==> src/rtl/load_store_unit_if.sv <==
// Core-side request/response and memory-side strobe bundle for the load/store unit.
interface load_store_unit_if #(parameter int MEM_AW = 9);
  logic              req;
  logic              we;
  logic [2:0]        funct3;
  logic [31:0]       addr;
  logic [31:0]       wdata;
  logic              busy;
  logic              done;
  logic              err;
  logic [31:0]       rdata;
  logic              mem_read;
  logic              mem_write;
  logic [MEM_AW-1:0] mem_addr;
  logic [31:0]       mem_wdata;
  logic [31:0]       mem_rdata;

  modport slave (
    input  req, we, funct3, addr, wdata, mem_rdata,
    output busy, done, err, rdata, mem_read, mem_write, mem_addr, mem_wdata
  );
  modport master (
    output req, we, funct3, addr, wdata, mem_rdata,
    input  busy, done, err, rdata, mem_read, mem_write, mem_addr, mem_wdata
  );
endinterface

==> src/rtl/load_store_unit.sv <==
// Byte/half/word load-store unit over a word-wide memory; sub-word stores are
// done as read-modify-write.
module load_store_unit #(
  parameter int DEPTH_WORDS = 128,
  parameter int MEM_AW      = 9
) (
  input logic               clk,
  input logic               rst_n,
  load_store_unit_if.slave  bus
);
  typedef enum logic [1:0] {IDLE, RD, WR, RESP} state_t;
  typedef struct packed {
    logic        we;
    logic [2:0]  funct3;
    logic [1:0]  ofs;
    logic [15:0] wlo;
  } req_t;

  state_t            state_q, state_d;
  req_t              req_q, req_d;
  logic              done_q, done_d, err_q, err_d;
  logic              mem_read_q, mem_read_d, mem_write_q, mem_write_d;
  logic [31:0]       rdata_q, rdata_d, mem_wdata_q, mem_wdata_d;
  logic [MEM_AW-1:0] mem_addr_q, mem_addr_d;

  // Request legality is judged on the live inputs so the error path can go
  // straight to RESP from the accept edge.
  logic bad_code, misalign, oob, acc_err;
  always_comb begin
    bad_code = bus.we ? (bus.funct3 > 3'b010)
                      : (bus.funct3 == 3'b011 || bus.funct3[2:1] == 2'b11);
    misalign = (bus.funct3[1:0] == 2'b01 && bus.addr[0]) ||
               (bus.funct3[1:0] == 2'b10 && bus.addr[1:0] != 2'b00);
    oob      = {2'b00, bus.addr[31:2]} >= 32'(DEPTH_WORDS);
    acc_err  = bad_code || misalign || oob;
  end

  // Legal halves and words have offsets 0/2 and 0, so one byte-granular shift
  // serves every load width.
  logic [31:0] rd_sh, ld_val;
  assign rd_sh = bus.mem_rdata >> {req_q.ofs, 3'b000};
  always_comb begin
    case (req_q.funct3)
      3'b000:  ld_val = {{24{rd_sh[7]}}, rd_sh[7:0]};
      3'b001:  ld_val = {{16{rd_sh[15]}}, rd_sh[15:0]};
      3'b100:  ld_val = {24'h0, rd_sh[7:0]};
      3'b101:  ld_val = {16'h0, rd_sh[15:0]};
      default: ld_val = rd_sh;
    endcase
  end

  logic [3:0]  be;
  logic [31:0] merged;
  for (genvar k = 0; k < 4; k++) begin : g_lane
    localparam logic [1:0] K = 2'(k);
    assign be[k] = req_q.funct3[0] ? (K[1] == req_q.ofs[1]) : (K == req_q.ofs);
    assign merged[8*k +: 8] = !be[k]          ? bus.mem_rdata[8*k +: 8] :
                              req_q.funct3[0] ? req_q.wlo[8*(k%2) +: 8] :
                                                req_q.wlo[7:0];
  end

  always_comb begin
    state_d     = state_q;
    req_d       = req_q;
    rdata_d     = rdata_q;
    mem_addr_d  = mem_addr_q;
    mem_wdata_d = mem_wdata_q;
    done_d      = 1'b0;
    err_d       = 1'b0;
    mem_read_d  = 1'b0;
    mem_write_d = 1'b0;
    case (state_q)
      IDLE: if (bus.req) begin
        req_d      = '{we: bus.we, funct3: bus.funct3, ofs: bus.addr[1:0], wlo: bus.wdata[15:0]};
        mem_addr_d = bus.addr[MEM_AW+1:2];
        if (acc_err) begin
          state_d = RESP;
          done_d  = 1'b1;
          err_d   = 1'b1;
        end else if (bus.we && bus.funct3 == 3'b010) begin
          state_d     = WR;
          mem_write_d = 1'b1;
          mem_wdata_d = bus.wdata;
        end else begin
          state_d    = RD;
          mem_read_d = 1'b1;
        end
      end
      RD: if (req_q.we) begin
        state_d     = WR;
        mem_write_d = 1'b1;
        mem_wdata_d = merged;
      end else begin
        state_d = RESP;
        done_d  = 1'b1;
        rdata_d = ld_val;
      end
      WR: begin
        state_d = RESP;
        done_d  = 1'b1;
      end
      default: state_d = IDLE;
    endcase
  end

  always_ff @(posedge clk or negedge rst_n) begin
    if (!rst_n) begin
      state_q     <= IDLE;
      req_q       <= '0;
      rdata_q     <= '0;
      mem_addr_q  <= '0;
      mem_wdata_q <= '0;
      done_q      <= 1'b0;
      err_q       <= 1'b0;
      mem_read_q  <= 1'b0;
      mem_write_q <= 1'b0;
    end else begin
      state_q     <= state_d;
      req_q       <= req_d;
      rdata_q     <= rdata_d;
      mem_addr_q  <= mem_addr_d;
      mem_wdata_q <= mem_wdata_d;
      done_q      <= done_d;
      err_q       <= err_d;
      mem_read_q  <= mem_read_d;
      mem_write_q <= mem_write_d;
    end
  end

  assign bus.busy      = (state_q != IDLE);
  assign bus.done      = done_q;
  assign bus.err       = err_q;
  assign bus.rdata     = rdata_q;
  assign bus.mem_read  = mem_read_q;
  assign bus.mem_write = mem_write_q;
  assign bus.mem_addr  = mem_addr_q;
  assign bus.mem_wdata = mem_wdata_q;
endmodule

==> src/flat_wrapper.sv <==
// flat-port wrapper written by rule: the top's interface ports become plain ports
module load_store_unit_flat 
#(
  parameter int DEPTH_WORDS = 128,
  parameter int MEM_AW      = 9
)
  (clk, rst_n, bus_req, bus_we, bus_funct3, bus_addr, bus_wdata, bus_mem_rdata, bus_busy, bus_done, bus_err, bus_rdata, bus_mem_read, bus_mem_write, bus_mem_addr, bus_mem_wdata);
  load_store_unit_if #(.MEM_AW(MEM_AW)) bus_i ();
  input logic clk;
  input logic rst_n;
  input wire logic [$bits(bus_i.req)-1:0] bus_req;
  input wire logic [$bits(bus_i.we)-1:0] bus_we;
  input wire logic [$bits(bus_i.funct3)-1:0] bus_funct3;
  input wire logic [$bits(bus_i.addr)-1:0] bus_addr;
  input wire logic [$bits(bus_i.wdata)-1:0] bus_wdata;
  input wire logic [$bits(bus_i.mem_rdata)-1:0] bus_mem_rdata;
  output wire logic [$bits(bus_i.busy)-1:0] bus_busy;
  output wire logic [$bits(bus_i.done)-1:0] bus_done;
  output wire logic [$bits(bus_i.err)-1:0] bus_err;
  output wire logic [$bits(bus_i.rdata)-1:0] bus_rdata;
  output wire logic [$bits(bus_i.mem_read)-1:0] bus_mem_read;
  output wire logic [$bits(bus_i.mem_write)-1:0] bus_mem_write;
  output wire logic [$bits(bus_i.mem_addr)-1:0] bus_mem_addr;
  output wire logic [$bits(bus_i.mem_wdata)-1:0] bus_mem_wdata;
  assign bus_i.req = bus_req;
  assign bus_i.we = bus_we;
  assign bus_i.funct3 = bus_funct3;
  assign bus_i.addr = bus_addr;
  assign bus_i.wdata = bus_wdata;
  assign bus_i.mem_rdata = bus_mem_rdata;
  assign bus_busy = bus_i.busy;
  assign bus_done = bus_i.done;
  assign bus_err = bus_i.err;
  assign bus_rdata = bus_i.rdata;
  assign bus_mem_read = bus_i.mem_read;
  assign bus_mem_write = bus_i.mem_write;
  assign bus_mem_addr = bus_i.mem_addr;
  assign bus_mem_wdata = bus_i.mem_wdata;
  load_store_unit #(.DEPTH_WORDS(DEPTH_WORDS), .MEM_AW(MEM_AW)) u_core (.clk(clk), .rst_n(rst_n), .bus(bus_i));
endmodule
==> config.mk <==
export PLATFORM = ihp-sg13g2
export DESIGN_NAME = load_store_unit_flat
export DESIGN_NICKNAME = d
export VERILOG_FILES = /design/src/rtl/load_store_unit_if.sv /design/src/rtl/load_store_unit.sv /design/src/flat_wrapper.sv
export SDC_FILE = /design/constraint.sdc
export NUM_CORES = 1
export LEC_CHECK = 0
export BUFFER_PORTS_ARGS = -buffer_cell sg13g2_buf_2
export CAP_MARGIN = 15
export CORE_MARGIN = 20
export CORE_UTILIZATION = 53
export CTS_CLUSTER_DIAMETER = 80
export DETAILED_ROUTE_END_ITERATION = 12
export GPL_ROUTABILITY_DRIVEN = 0
export PLACE_DENSITY = 0.92
export SKIP_LAST_GASP = 1
export SYNTH_ARGS = -nofsm -noshare
export SYNTH_HDL_FRONTEND = slang
export SYNTH_SLANG_ARGS = --single-unit
==> constraint.sdc <==
create_clock -name clk -period 1.6 [get_ports clk]
set_input_delay 0.32 -clock clk [delete_from_list [all_inputs] [get_ports clk]]
set_output_delay 0.32 -clock clk [all_outputs]
set_load 0.1 [all_outputs]
**Word level (Yosys, flattened, before mapping)**

Cells that the tools add are included.

- $lt $le $gt $ge: 2
- Equal/unequal tests: 17
- Shifts and indexed selects: 1
- Mux-type cells: 35
- Bitwise logic cells: 2
- Reductions and logical operators: 16

Operator list:

| kind | count |
|---|---|
| two-way mux 32 bit | 4 |
| one-hot mux 32 bit (4 select lines) | 1 |
| one-hot mux 32 bit (2 select lines) | 1 |
| two-way mux 8 bit | 5 |
| right shift 32 x 5 -> 32 bit | 1 |
| greater-or-equal comparator 30 x 8 -> 1 bit (second input constant) | 1 |
| two-way mux 1 bit | 18 |
| == test 2 bit (second input constant) | 3 |
| == test 3 x 2 -> 1 bit (second input constant) | 2 |
| == test 3 bit (second input constant) | 2 |
| two-way mux 2 bit | 3 |
| one-hot mux 2 bit (3 select lines) | 1 |
| nonzero test 2 bit | 3 |
| AND reduction 5 bit | 1 |
| == test 2 x 1 -> 1 bit (second input constant) | 2 |
| == test 2 bit (first input constant) | 2 |
| logical NOT 2 bit | 2 |
| logical OR 1 bit | 4 |
| != test 2 x 1 -> 1 bit (second input constant) | 2 |
| != test 2 bit (second input constant) | 2 |
| AND reduction 2 bit | 2 |
| == test 3 x 1 -> 1 bit (second input constant) | 1 |
| > comparator 3 x 2 -> 1 bit (second input constant) | 1 |
| logical AND 1 bit | 3 |
| other kinds (5) | 6 |

- Bits in registers: 101
- Bits of input ports: 103
- Output and inout bits: 78
- Word-level logic and storage cells: 85

**Longest topological paths before layout**

Gate-level depths: netlist (run 1).

- Depth after elaboration: 8
- Depth in mapped cells: 9
- Mapped depth without buffers: 5

**Worst setup path before layout (run 1)**

OpenSTA, ideal clock, no wires.

- Path type: input to register
- From: input port bus_addr[21]
- To: register u_core.mem_wdata_q[10] (netlist: u_core.bus.mem_wdata[10])
- Arrival time: 1075 ps
- Path slack: 401 ps
- Cell stages on the path: 7
- Path buffers: 2
- Cells stage by stage: nor4_1 -> nand4_1 -> nor2_1 -> a22oi_1 -> buf_8 -> buf_16 -> mux2_1

- Longest elaborated chain between the ends: 4

RTL lines:

| item | line | RTL |
|---|---|---|
| start, declared | flat_wrapper.sv:14 | `input wire logic [$bits(bus_i.addr)-1:0] bus_addr;` |
| greater-or-equal comparator 30 x 8 -> 1 bit | load_store_unit.sv:34 | `oob = {2'b00, bus.addr[31:2]} >= 32'(DEPTH_WORDS);` |
| logical OR 1 bit | load_store_unit.sv:35 | `acc_err = bad_code \|\| misalign \|\| oob;` |
| != test 2 bit (no line) | n/a |  |
| AND reduction 5 bit (no line) | n/a |  |
| end signal, assigned | load_store_unit.sv:122 | `mem_wdata_q <= mem_wdata_d;` |
| end, declared | load_store_unit.sv:23 | `logic [31:0] rdata_q, rdata_d, mem_wdata_q, mem_wdata_d;` |

Every way passes these cells.
A chain may end at the register's enable or synchronous reset.

**Final worst setup path (run 1)**

- From: register u_core.req_q[16] (netlist bit)
- To: register u_core.rdata_q[29] (netlist: u_core.bus.rdata[29])

- Longest elaborated chain between the ends: 2

RTL lines:

| item | line | RTL |
|---|---|---|
| start, declared | load_store_unit.sv:20 | `req_t req_q, req_d;` |
| start signal, assigned | load_store_unit.sv:119 | `req_q <= req_d;` |
| right shift 32 x 5 -> 32 bit | load_store_unit.sv:41 | `assign rd_sh = bus.mem_rdata >> {req_q.ofs, 3'b000};` |
| one-hot mux 32 bit (4 select lines) | load_store_unit.sv:43 | `case (req_q.funct3)` |
| end signal, assigned | load_store_unit.sv:120 | `rdata_q <= rdata_d;` |
| end, declared | load_store_unit.sv:23 |  |

Every way passes these cells.

==> run_results.csv, run 1 <==
group,metric,value,unit
clock_tree,holdBufCountCts,0,
global_route,grt_max_degree,17,
power_and_ir_drop,peakVddDrop,12.6,mV
global_route,grt_use_total,10.2,%
yosys,synthesis.nets,597,
sta,post-route-period-util,88.3,%
yosys,synth_cell_type_count,29,
sta,holdWs,0.165,ns
sta,rsz0062_at_grt,"false",
route,post_drt_wl_per_cell,32.9,um
floorplanning,die_h,177,um
critical_path,endpoint_kind,"flop",
clock_tree,clkSinkCount,101,
finish,diodes,0,
route,drt_pass1_iterations,4,
hold_path,hold_class,"in2reg",
floorplanning,n_tap_cell,0,
run,cap_violations,0,
sta,timing.fmax,0.708,GHz
floorplanning,die_area,31300,um2
place,port_buffers,180,
critical_path,startpoint,"u_core.req_q[16]$_DFFE_PN0P_",
sta,slew_headroom,84.7,%
run_status,status,"finished with violations",
yosys,syn_inst,494,
finish,area_growth,19.7,%
yosys,synth_warnings,1,
power_and_ir_drop,p_sw,6230,uW
route,drt_iter0_drc,286,
clock_tree,cts_setup_buffers,0,
sta,fin_crit,1.41,ns
global_route,grt_pass1_vias,4784,
clock_tree,cts_tree,"done",
finish,final_layout_size_suffix_gt1_share,29.6,%
power_and_ir_drop,internal-power,8240,uW
critical_path,cp_max_fo,8,
clock_tree,cts_buffer_depth,2,
sta,tightest_slew,0.384,ns
sta,hold_viol_final,0,
clock_tree,h-tree-depth,4,
yosys,ys_seq_elements,101,
power_and_ir_drop,power_frac_comb,51.2,%
critical_path,setup.worst_path.start_class,"flop",
floorplanning,coreArea,18000,um2
yosys,ys_seq_area_share,49.8,%
critical_path,path_class,"reg2reg",
yosys,syn_area,9930,um2
power_and_ir_drop,powerDensity,1220,nW/um2
run_status,violations,"max-fanout violations",
sta,drv_slew,0,
route,drc,0,
sta,fin_skew,0.00406,ns
floorplanning,initial_core_util,55.1,%
floorplanning,row_count,35,
power_and_ir_drop,seqPwrFrac,39.1,%
route,viasPerCell,6.31,
floorplanning,chipWidth,177,um
floorplanning,ios,181,
critical_path,reg2reg_from,"u_core.req_q[16]$_DFFE_PN0P_",
power_and_ir_drop,clkPwrFrac,9.7,%
route,via_count,4566,
critical_path,crit_required,1.82,ns
global_route,antenna_found_initial,0,
place,dp_hpwl,20100,um
clock_tree,root_buffer,"buf_4",
power_and_ir_drop,switching_share,43.0,%
global_route,grt_pass1_wl,35100,um
global_route,grt_overflow,0,
clock_tree,cts.reportedPaths.clkPinSlew,0.04,ns
sta,drv_fanout,1,
critical_path,arrival,1.63,ns
power_and_ir_drop,p_leak,0.471,uW
route,antenna_left,0,
finish,final_nets,818,
route,routed_wl,23800,um
hold_path,hold_start,"bus_addr[6]",
clock_tree,clkLatencyLatePin,0.34,ns
sta,finalSetupTns,0,ns
sta,setup_violations,0,
yosys,avgSynthCellArea,20.1,um2
clock_tree,numCtsBuffers,17,
clock_tree,ctsResizeCount,0,
[layer usage]
layer,routed length [um],vias up,track usage (%)
Metal2,12000,2153,24.9
Metal1,-,2257,-
Metal4,946,0,0.555
Metal5,0,-,0
Metal3,10900,156,16.5
[logic make-up (layout without fill, tap and decap cells)]
logic type / Yosys count / after routing / synth area share (%)
multiplexers: 137 / 137 / 25.2
flip-flops: 101 / 101 / 49.8
AO/OA/AOI/OAI: 86 / 86 / 8.56
AND/OR/NAND/NOR: 103 / 103 / 8.97
buffers and inverters: 67 / 297 / 7.42
[synth_stat cells, drive strengths merged]
cell | n | area (um2)
dfrbpq | 101 | 4950
buf | 38 | 579
nor4 | 6 | 87.1
a22oi | 27 | 293
nor3 | 3 | 34.5
mux2 | 136 | 2470
nand4 | 2 | 21.8
a21oi | 31 | 303
nor2 | 9 | 68.9
mux4 | 1 | 38.1
nand2b | 2 | 18.1
and2 | 9 | 81.6
nand2 | 48 | 352
nand3 | 1 | 9.07
or2 | 4 | 36.3
nor2b | 18 | 167
o21ai | 28 | 254
and4 | 1 | 14.5
inv | 29 | 158
[power groups by stage]
stage	sequential, uW	clock (uW)	combinational (uW)
global route	5770	1510	7730
CTS	5670	1420	7400
global placement	5650	0	7250
finish	5660	1410	7400
floorplan	8710	0	2990
detailed placement	5690	0	7380
[cell type report]
class | count | area, um2
clock inverters | 11 | 59.9
multi-input cells | 326 | 4250
fillers | 854 | 6140
repair buffers | 240 | 2090
flip-flops and latches | 101 | 4950
clock buffers | 17 | 392
inverters | 29 | 158
[metrics by stage]
step	setup WS (ns)	util [%]	cells	cell area, um2	total power (uW)
final	0.187	65.9	724	11900	14500
after global routing	0.0745	65.9	724	11900	15000
after CTS	0.206	65.9	724	11900	14500
after detailed placement	0.00343	63.4	696	11400	13100
after global placement	0.107	63.4	696	11400	12900
after floorplan	0.401	-	494	9930	11700
[state kept, by name (all words and copies together), names as in the netlist]
| signal | count |
|---|---|
| u_core.bus.err | 1 |
| u_core.bus.mem_write | 1 |
| u_core.req_q | 22 |
| u_core.state_q | 2 |
| u_core.bus.mem_addr | 9 |
| u_core.bus.mem_wdata | 32 |
| u_core.bus.done | 1 |
| u_core.bus.mem_read | 1 |
| u_core.bus.rdata | 32 |
[worst paths after layout]
check	cells after the start	slack (ns)	endpoint
max in group asynchronous	3	0.90	u_core.bus.mem_addr[5]$_DFFE_PN0P_
max reg2reg	7	0.19	u_core.bus.rdata[29]$_DFFE_PN0P_
min in group asynchronous	1	0.19	u_core.bus.mem_wdata[10]$_DFFE_PN0P_
min reg2reg	2	0.30	u_core.bus.rdata[13]$_DFFE_PN0P_
max	7	0.19	u_core.bus.rdata[29]$_DFFE_PN0P_
min	2	0.17	u_core.bus.mem_addr[4]$_DFFE_PN0P_
[layout by cell type, fill, tap and decap left out]
cell type,n
buf_2,186
mux2_1,136
dfrbpq_1,101
buf_1,53
nand2_1,47
inv_1,40
o21ai_1,28
a22oi_1,27
a21oi_1,27
nor2b_1,17
buf_8,16
and2_1,9
nor2_1,8
nor4_1,4
or2_1,4
a21oi_2,4
nand2b_1,2
nor3_1,2
nor4_2,2
nand4_1,2
buf_4,2
nor2_2,1
nand2_2,1
nand3_1,1
nor3_2,1
and4_1,1
nor2b_2,1
mux4_1,1
[critical path, stage by stage (launching register included)]
cell and delay [ns]:
dfrbpq_1 0.27, inv_1 0.17, buf_1 0.13, a22oi_1 0.15, a21oi_2 0.10, a21oi_2 0.15, buf_1 0.20, a22oi_1 0.10
Power figures use the tool's default switching activity.
==> run 2, diff against run 1 <==
--- a/config.mk
+++ b/config.mk
@@ -14,3 +14,4 @@
 export GPL_ROUTABILITY_DRIVEN = 0
-export PLACE_DENSITY = 0.92
+export PLACE_DENSITY = 0.82
+export RECOVER_POWER = 25
 export SKIP_LAST_GASP = 1
--- a/constraint.sdc
+++ b/constraint.sdc
@@ -3,2 +3,2 @@
 set_output_delay 0.32 -clock clk [all_outputs]
-set_load 0.1 [all_outputs]
+set_load 0.05 [all_outputs]
==> run_results.csv, run 2 (same netlist as run 1, synthesis figures left out) <==
group,metric,value,unit
critical_path,crit_required,1.83,ns
critical_path,cpLargestDelayFamily,"multiplexers",
sta,finalSetupTns,0,ns
clock_tree,cts_tree,"done",
route,post_drt_wl_per_cell,33.1,um
finish,final_layout_size_suffix_gt1_share,29.0,%
critical_path,critical_path_buf_inv_count,1,
route,routed-wl-metal4,860,um
route,via_count,4495,
clock_tree,root_buffer,"buf_4",
run_status,violations,"max-fanout violations",
floorplanning,initial_core_util,55.1,%
sta,fin_skew,0.0103,ns
clock_tree,numCtsBuffers,17,
floorplanning,chipWidth,177,um
route,drc,0,
power_and_ir_drop,peakVddDrop,12.3,mV
route,drt_pass1_iterations,4,
route,metal3_length,11000,um
power_and_ir_drop,powerDensity,1080,nW/um2
finish,final_common_cell,"buf_2",
run,cap_violations,0,
finish,final_nets,817,
critical_path,critPathSlowestCell,"o21ai_1",
power_and_ir_drop,p_total,12800,uW
place,dp_hpwl,19900,um
sta,slew_headroom,78.8,%
run_status,status,"finished with violations",
global_route,grt_use_total,10.2,%
sta,tightest_slew,0.532,ns
floorplanning,die_area,31300,um2
place,port_buffers,180,
critical_path,cp_max_fo,8,
floorplanning,die_h,177,um
power_and_ir_drop,p_leak,0.467,uW
sta,fin_crit,1.47,ns
clock_tree,holdBufCountCts,0,
sta,hold_viol_final,0,
place,placed_cell_area,11400,um2
critical_path,endpoint_kind,"flop",
finish,finalCoreUtilization,65.9,%
finish,final_cell_area,11900,um2
clock_tree,clkLatencyLatePin,0.34,ns
route,viasPerCell,6.22,
sta,drv_fanout,1,
global_route,grt_pass1_wl,35000,um
clock_tree,ctsResizeCount,0,
sta,setup_violations,0,
clock_tree,clkSinkCount,101,
critical_path,setup.worst_path.start_class,"flop",
clock_tree,h-tree-depth,4,
route,metal2_length,12100,um
critical_path,path_class,"reg2reg",
critical_path,cp_common_cell,"mux2_1",
global_route,antenna_found_initial,0,
finish,fillers,874,
clock_tree,cts_buffer_depth,2,
sta,rsz0062_at_grt,"false",
sta,post-route-period-util,91.7,%
sta,timing.fmax,0.681,GHz
hold_path,hold_class,"in2reg",
floorplanning,ios,181,
floorplanning,n_tap_cell,0,
critical_path,arrival,1.69,ns
finish,final_cell_mix,"buf_2, mux2_1, dfrbpq_1",
global_route,grt_max_degree,17,
critical_path,slowest_delay,0.45,ns
finish,area_growth,19.6,%
global_route,grt_pass1_vias,4762,
route,routed_wl,23900,um
global_route,grt_overflow,0,
route,drt_iter0_drc,233,
clock_tree,cts.reportedPaths.clkPinSlew,0.04,ns
critical_path,crit_chain,"inv_1, o21ai_1, mux2_1, mux2_1, mux2_1",
floorplanning,row_count,35,
finish,diodes,0,
floorplanning,coreArea,18000,um2
clock_tree,cts_setup_buffers,0,
sta,drv_slew,0,
route,antenna_left,0,
## run 2: final timing paths
check | startpoint | endpoint | slack (ns) | depth (start not counted)
setup / recovery | u_core.req_q[16]$_DFFE_PN0P_ | u_core.bus.mem_wdata[23]$_DFFE_PN0P_ | 0.13 | 5
hold / removal | bus_addr[6] | u_core.bus.mem_addr[4]$_DFFE_PN0P_ | 0.17 | 2
setup reg to reg | u_core.req_q[16]$_DFFE_PN0P_ | u_core.bus.mem_wdata[23]$_DFFE_PN0P_ | 0.13 | 5
hold reg to reg | u_core.bus.rdata[13]$_DFFE_PN0P_ | u_core.bus.rdata[13]$_DFFE_PN0P_ | 0.30 | 2
max in group asynchronous | rst_n | u_core.bus.rdata[18]$_DFFE_PN0P_ | 0.70 | 3
min in group asynchronous | rst_n | u_core.bus.mem_wdata[29]$_DFFE_PN0P_ | 0.47 | 2
## run 2: cell type report
class,instances,area [um2],share of cell area (%)
Sequential cell,101,4950,41.7
Timing Repair Buffer,239,2070,17.4
Inverter,29,158,1.33
Clock inverter,11,59.9,0.504
Clock buffer,17,392,3.30
Multi-Input combinational cell,326,4250,35.8
## run 2: metrics by stage
stage	hold WS (ns)	setup slack, ns	std cells
floorplan	0.299	0.404	494
global placement	0.284	0.158	695
detailed placement	0.288	0.116	695
CTS	0.150	0.140	723
global route	0.144	0.0597	723
finish	0.173	0.132	723
## run 2: worst reg2reg max path, stage delays in order (launching register included)
cell	delay [ns]
dfrbpq_1	0.25
inv_1	0.14
o21ai_1	0.46
mux2_1	0.27
mux2_1	0.13
mux2_1	0.12
## run 2: where the power goes
part           switching (uW)  internal (uW)  total (uW)
sequential                534           5140        5680
clock                     638            776        1410
combinational            3390           2320        5710
## run 2: per-layer routing
metal | vias to the layer above | part of all wire, % | global-route usage (%)
Metal4 | 0 | 3.6 | 0.219
Metal5 | - | 0 | 0
Metal2 | 2125 | 51 | 24.8
Metal3 | 119 | 46 | 16.6
Metal1 | 2251 | - | -
==> run 3, diff against run 2 <==
Settings changed: CORE_UTILIZATION 53 to 40, PLACE_DENSITY 0.82 to 0.65.
==> run_results.csv, run 3 (same netlist as run 1, synthesis figures left out) <==
group,metric,value,unit
finish,area_growth,23.5,%
critical_path,crit_required,1.79,ns
floorplanning,row_count,40,
power_and_ir_drop,internal-power,9000,uW
clock_tree,cts_setup_buffers,0,
critical_path,setup.worst_path.start_class,"flop",
sta,finalSetupTns,0,ns
power_and_ir_drop,clkPwrFrac,16.6,%
global_route,grt_overflow,0,
place,post-place-cells,698,
clock_tree,h-tree-depth,4,
power_and_ir_drop,power_frac_comb,41.9,%
route,drt_iter0_drc,193,
clock_tree,cts_buffer_depth,2,
floorplanning,die_h,198,um
finish,final_cell_mix,"buf_2, mux2_1, dfrbpq_1",
power_and_ir_drop,peakVddDrop,7.98,mV
hold_path,hold_class,"in2reg",
sta,drv_slew,0,
sta,post-route-period-util,86.2,%
sta,tightest_slew,0.534,ns
global_route,grt_max_degree,17,
global_route,grt_use_total,8.37,%
global_route,grt_pass1_vias,4774,
critical_path,r2r_end,"u_core.bus.mem_wdata[17]$_DFFE_PN0P_",
clock_tree,clkSinkCount,101,
global_route,grt_pass1_wl,35300,um
critical_path,startpoint,"u_core.req_q[16]$_DFFE_PN0P_",
sta,slew_headroom,78.7,%
clock_tree,cts.reportedPaths.clkPinSlew,0.03,ns
clock_tree,holdBufCountCts,0,
sta,setup_violations,0,
route,routed_wl,24800,um
clock_tree,ctsResizeCount,0,
floorplanning,n_tap_cell,0,
power_and_ir_drop,seqPwrFrac,41.5,%
route,via_count,4336,
route,drc,0,
critical_path,endpoint_kind,"flop",
critical_path,reg2reg_from,"u_core.req_q[16]$_DFFE_PN0P_",
finish,final_common_cell,"buf_2",
finish,finalCoreUtilization,51.7,%
floorplanning,ios,181,
critical_path,reg2reg_depth,5,
run,cap_violations,0,
power_and_ir_drop,powerDensity,1110,nW/um2
clock_tree,numCtsBuffers,17,
clock_tree,cts_tree,"done",
place,port_buffers,180,
route,antenna_left,0,
finish,fin_cells,726,
clock_tree,root_buffer,"buf_8",
clock_tree,clkLatencyLatePin,0.30,ns
critical_path,path_class,"reg2reg",
finish,final_layout_size_suffix_gt1_share,29.1,%
sta,timing.fmax,0.725,GHz
route,viasPerCell,5.97,
critical_path,r2r_slack,0.22,ns
run_status,violations,"max-fanout violations",
finish,regArea,4950,um2
finish,final_nets,820,
finish,fillers,1321,
sta,drv_fanout,1,
sta,fin_skew,0.00331,ns
sta,fin_crit,1.38,ns
floorplanning,chipWidth,198,um
place,dp_hpwl,21000,um
sta,rsz0062_at_grt,"false",
power_and_ir_drop,p_sw,4640,uW
floorplanning,die_area,39000,um2
run_status,status,"finished with violations",
floorplanning,initial_core_util,41.9,%
global_route,antenna_found_initial,0,
finish,multiInputGateArea,4250,um2
power_and_ir_drop,p_leak,0.807,uW
critical_path,critPathCapture,"u_core.bus.mem_wdata[17]$_DFFE_PN0P_",
floorplanning,coreArea,23700,um2
critical_path,arrival,1.57,ns
sta,hold_viol_final,0,
critical_path,cp_max_fo,8,
finish,diodes,0,
power_and_ir_drop,switching_share,34.0,%
route,post_drt_wl_per_cell,34.1,um
route,drt_pass1_iterations,4,
[run 3: how the worst min path moves through the flow]
stage | from | cells after the start | slack, ns | end
2_1_floorplan | u_core.req_q[15]$_DFFE_PN0P_ | 1 | 0.30 | u_core.req_q[15]$_DFFE_PN0P_
3_3_place_gp | u_core.bus.rdata[24]$_DFFE_PN0P_ | 2 | 0.28 | u_core.bus.rdata[24]$_DFFE_PN0P_
3_5_place_dp | u_core.bus.rdata[20]$_DFFE_PN0P_ | 2 | 0.29 | u_core.bus.rdata[20]$_DFFE_PN0P_
4_1_cts | bus_addr[4] | 2 | 0.19 | u_core.bus.mem_addr[2]$_DFFE_PN0P_
5_1_grt | bus_addr[4] | 2 | 0.19 | u_core.bus.mem_addr[2]$_DFFE_PN0P_
6_report | bus_addr[4] | 2 | 0.21 | u_core.bus.mem_addr[2]$_DFFE_PN0P_
[run 3: per-stage QoR]
stage	instance area, um2	power (uW)	worst slack (ns)	hold WS, ns
5_1_grt	12300	14300	0.138	0.190
6_report	12300	13600	0.220	0.209
3_3_place_gp	11500	11300	0.129	0.283
3_5_place_dp	11500	11400	0.103	0.291
4_1_cts	12300	13700	0.237	0.189
2_1_floorplan	9930	10000	0.404	0.299
[run 3: area by class of cell]
| type | instances | share of cell area [%] |
|---|---|---|
| clock inverter | 11 | 0.488 |
| clock buffer | 17 | 6.11 |
| inverter | 29 | 1.29 |
| timing repair buffer | 242 | 17.1 |
| sequential | 101 | 40.3 |
| multi-input combinational | 326 | 34.6 |
[run 3: power by group through the flow]
stage               Clock, uW  Sequential [uW]  Combinational, uW
finish                   2270             5660               5710
CTS                      2310             5680               5760
global route             2400             5780               6090
global placement            0             5670               5670
detailed placement          0             5700               5730
floorplan                   0             7050               2960
[run 3: worst max-delay path, cell delays in order, from the launching register on]
cell	delay, ns
dfrbpq_1	0.18
inv_1	0.10
o21ai_1	0.45
mux2_1	0.29
mux2_1	0.13
mux2_1	0.11
[run 3: per-layer routing]
| metal | vias up | track usage [%] | routed length, um |
|---|---|---|---|
| Metal1 | 2266 | - | - |
| Metal4 | 3 | 0 | 546 |
| Metal5 | - | 0 | 50 |
| Metal2 | 1973 | 18.9 | 11800 |
| Metal3 | 94 | 15.0 | 12400 |
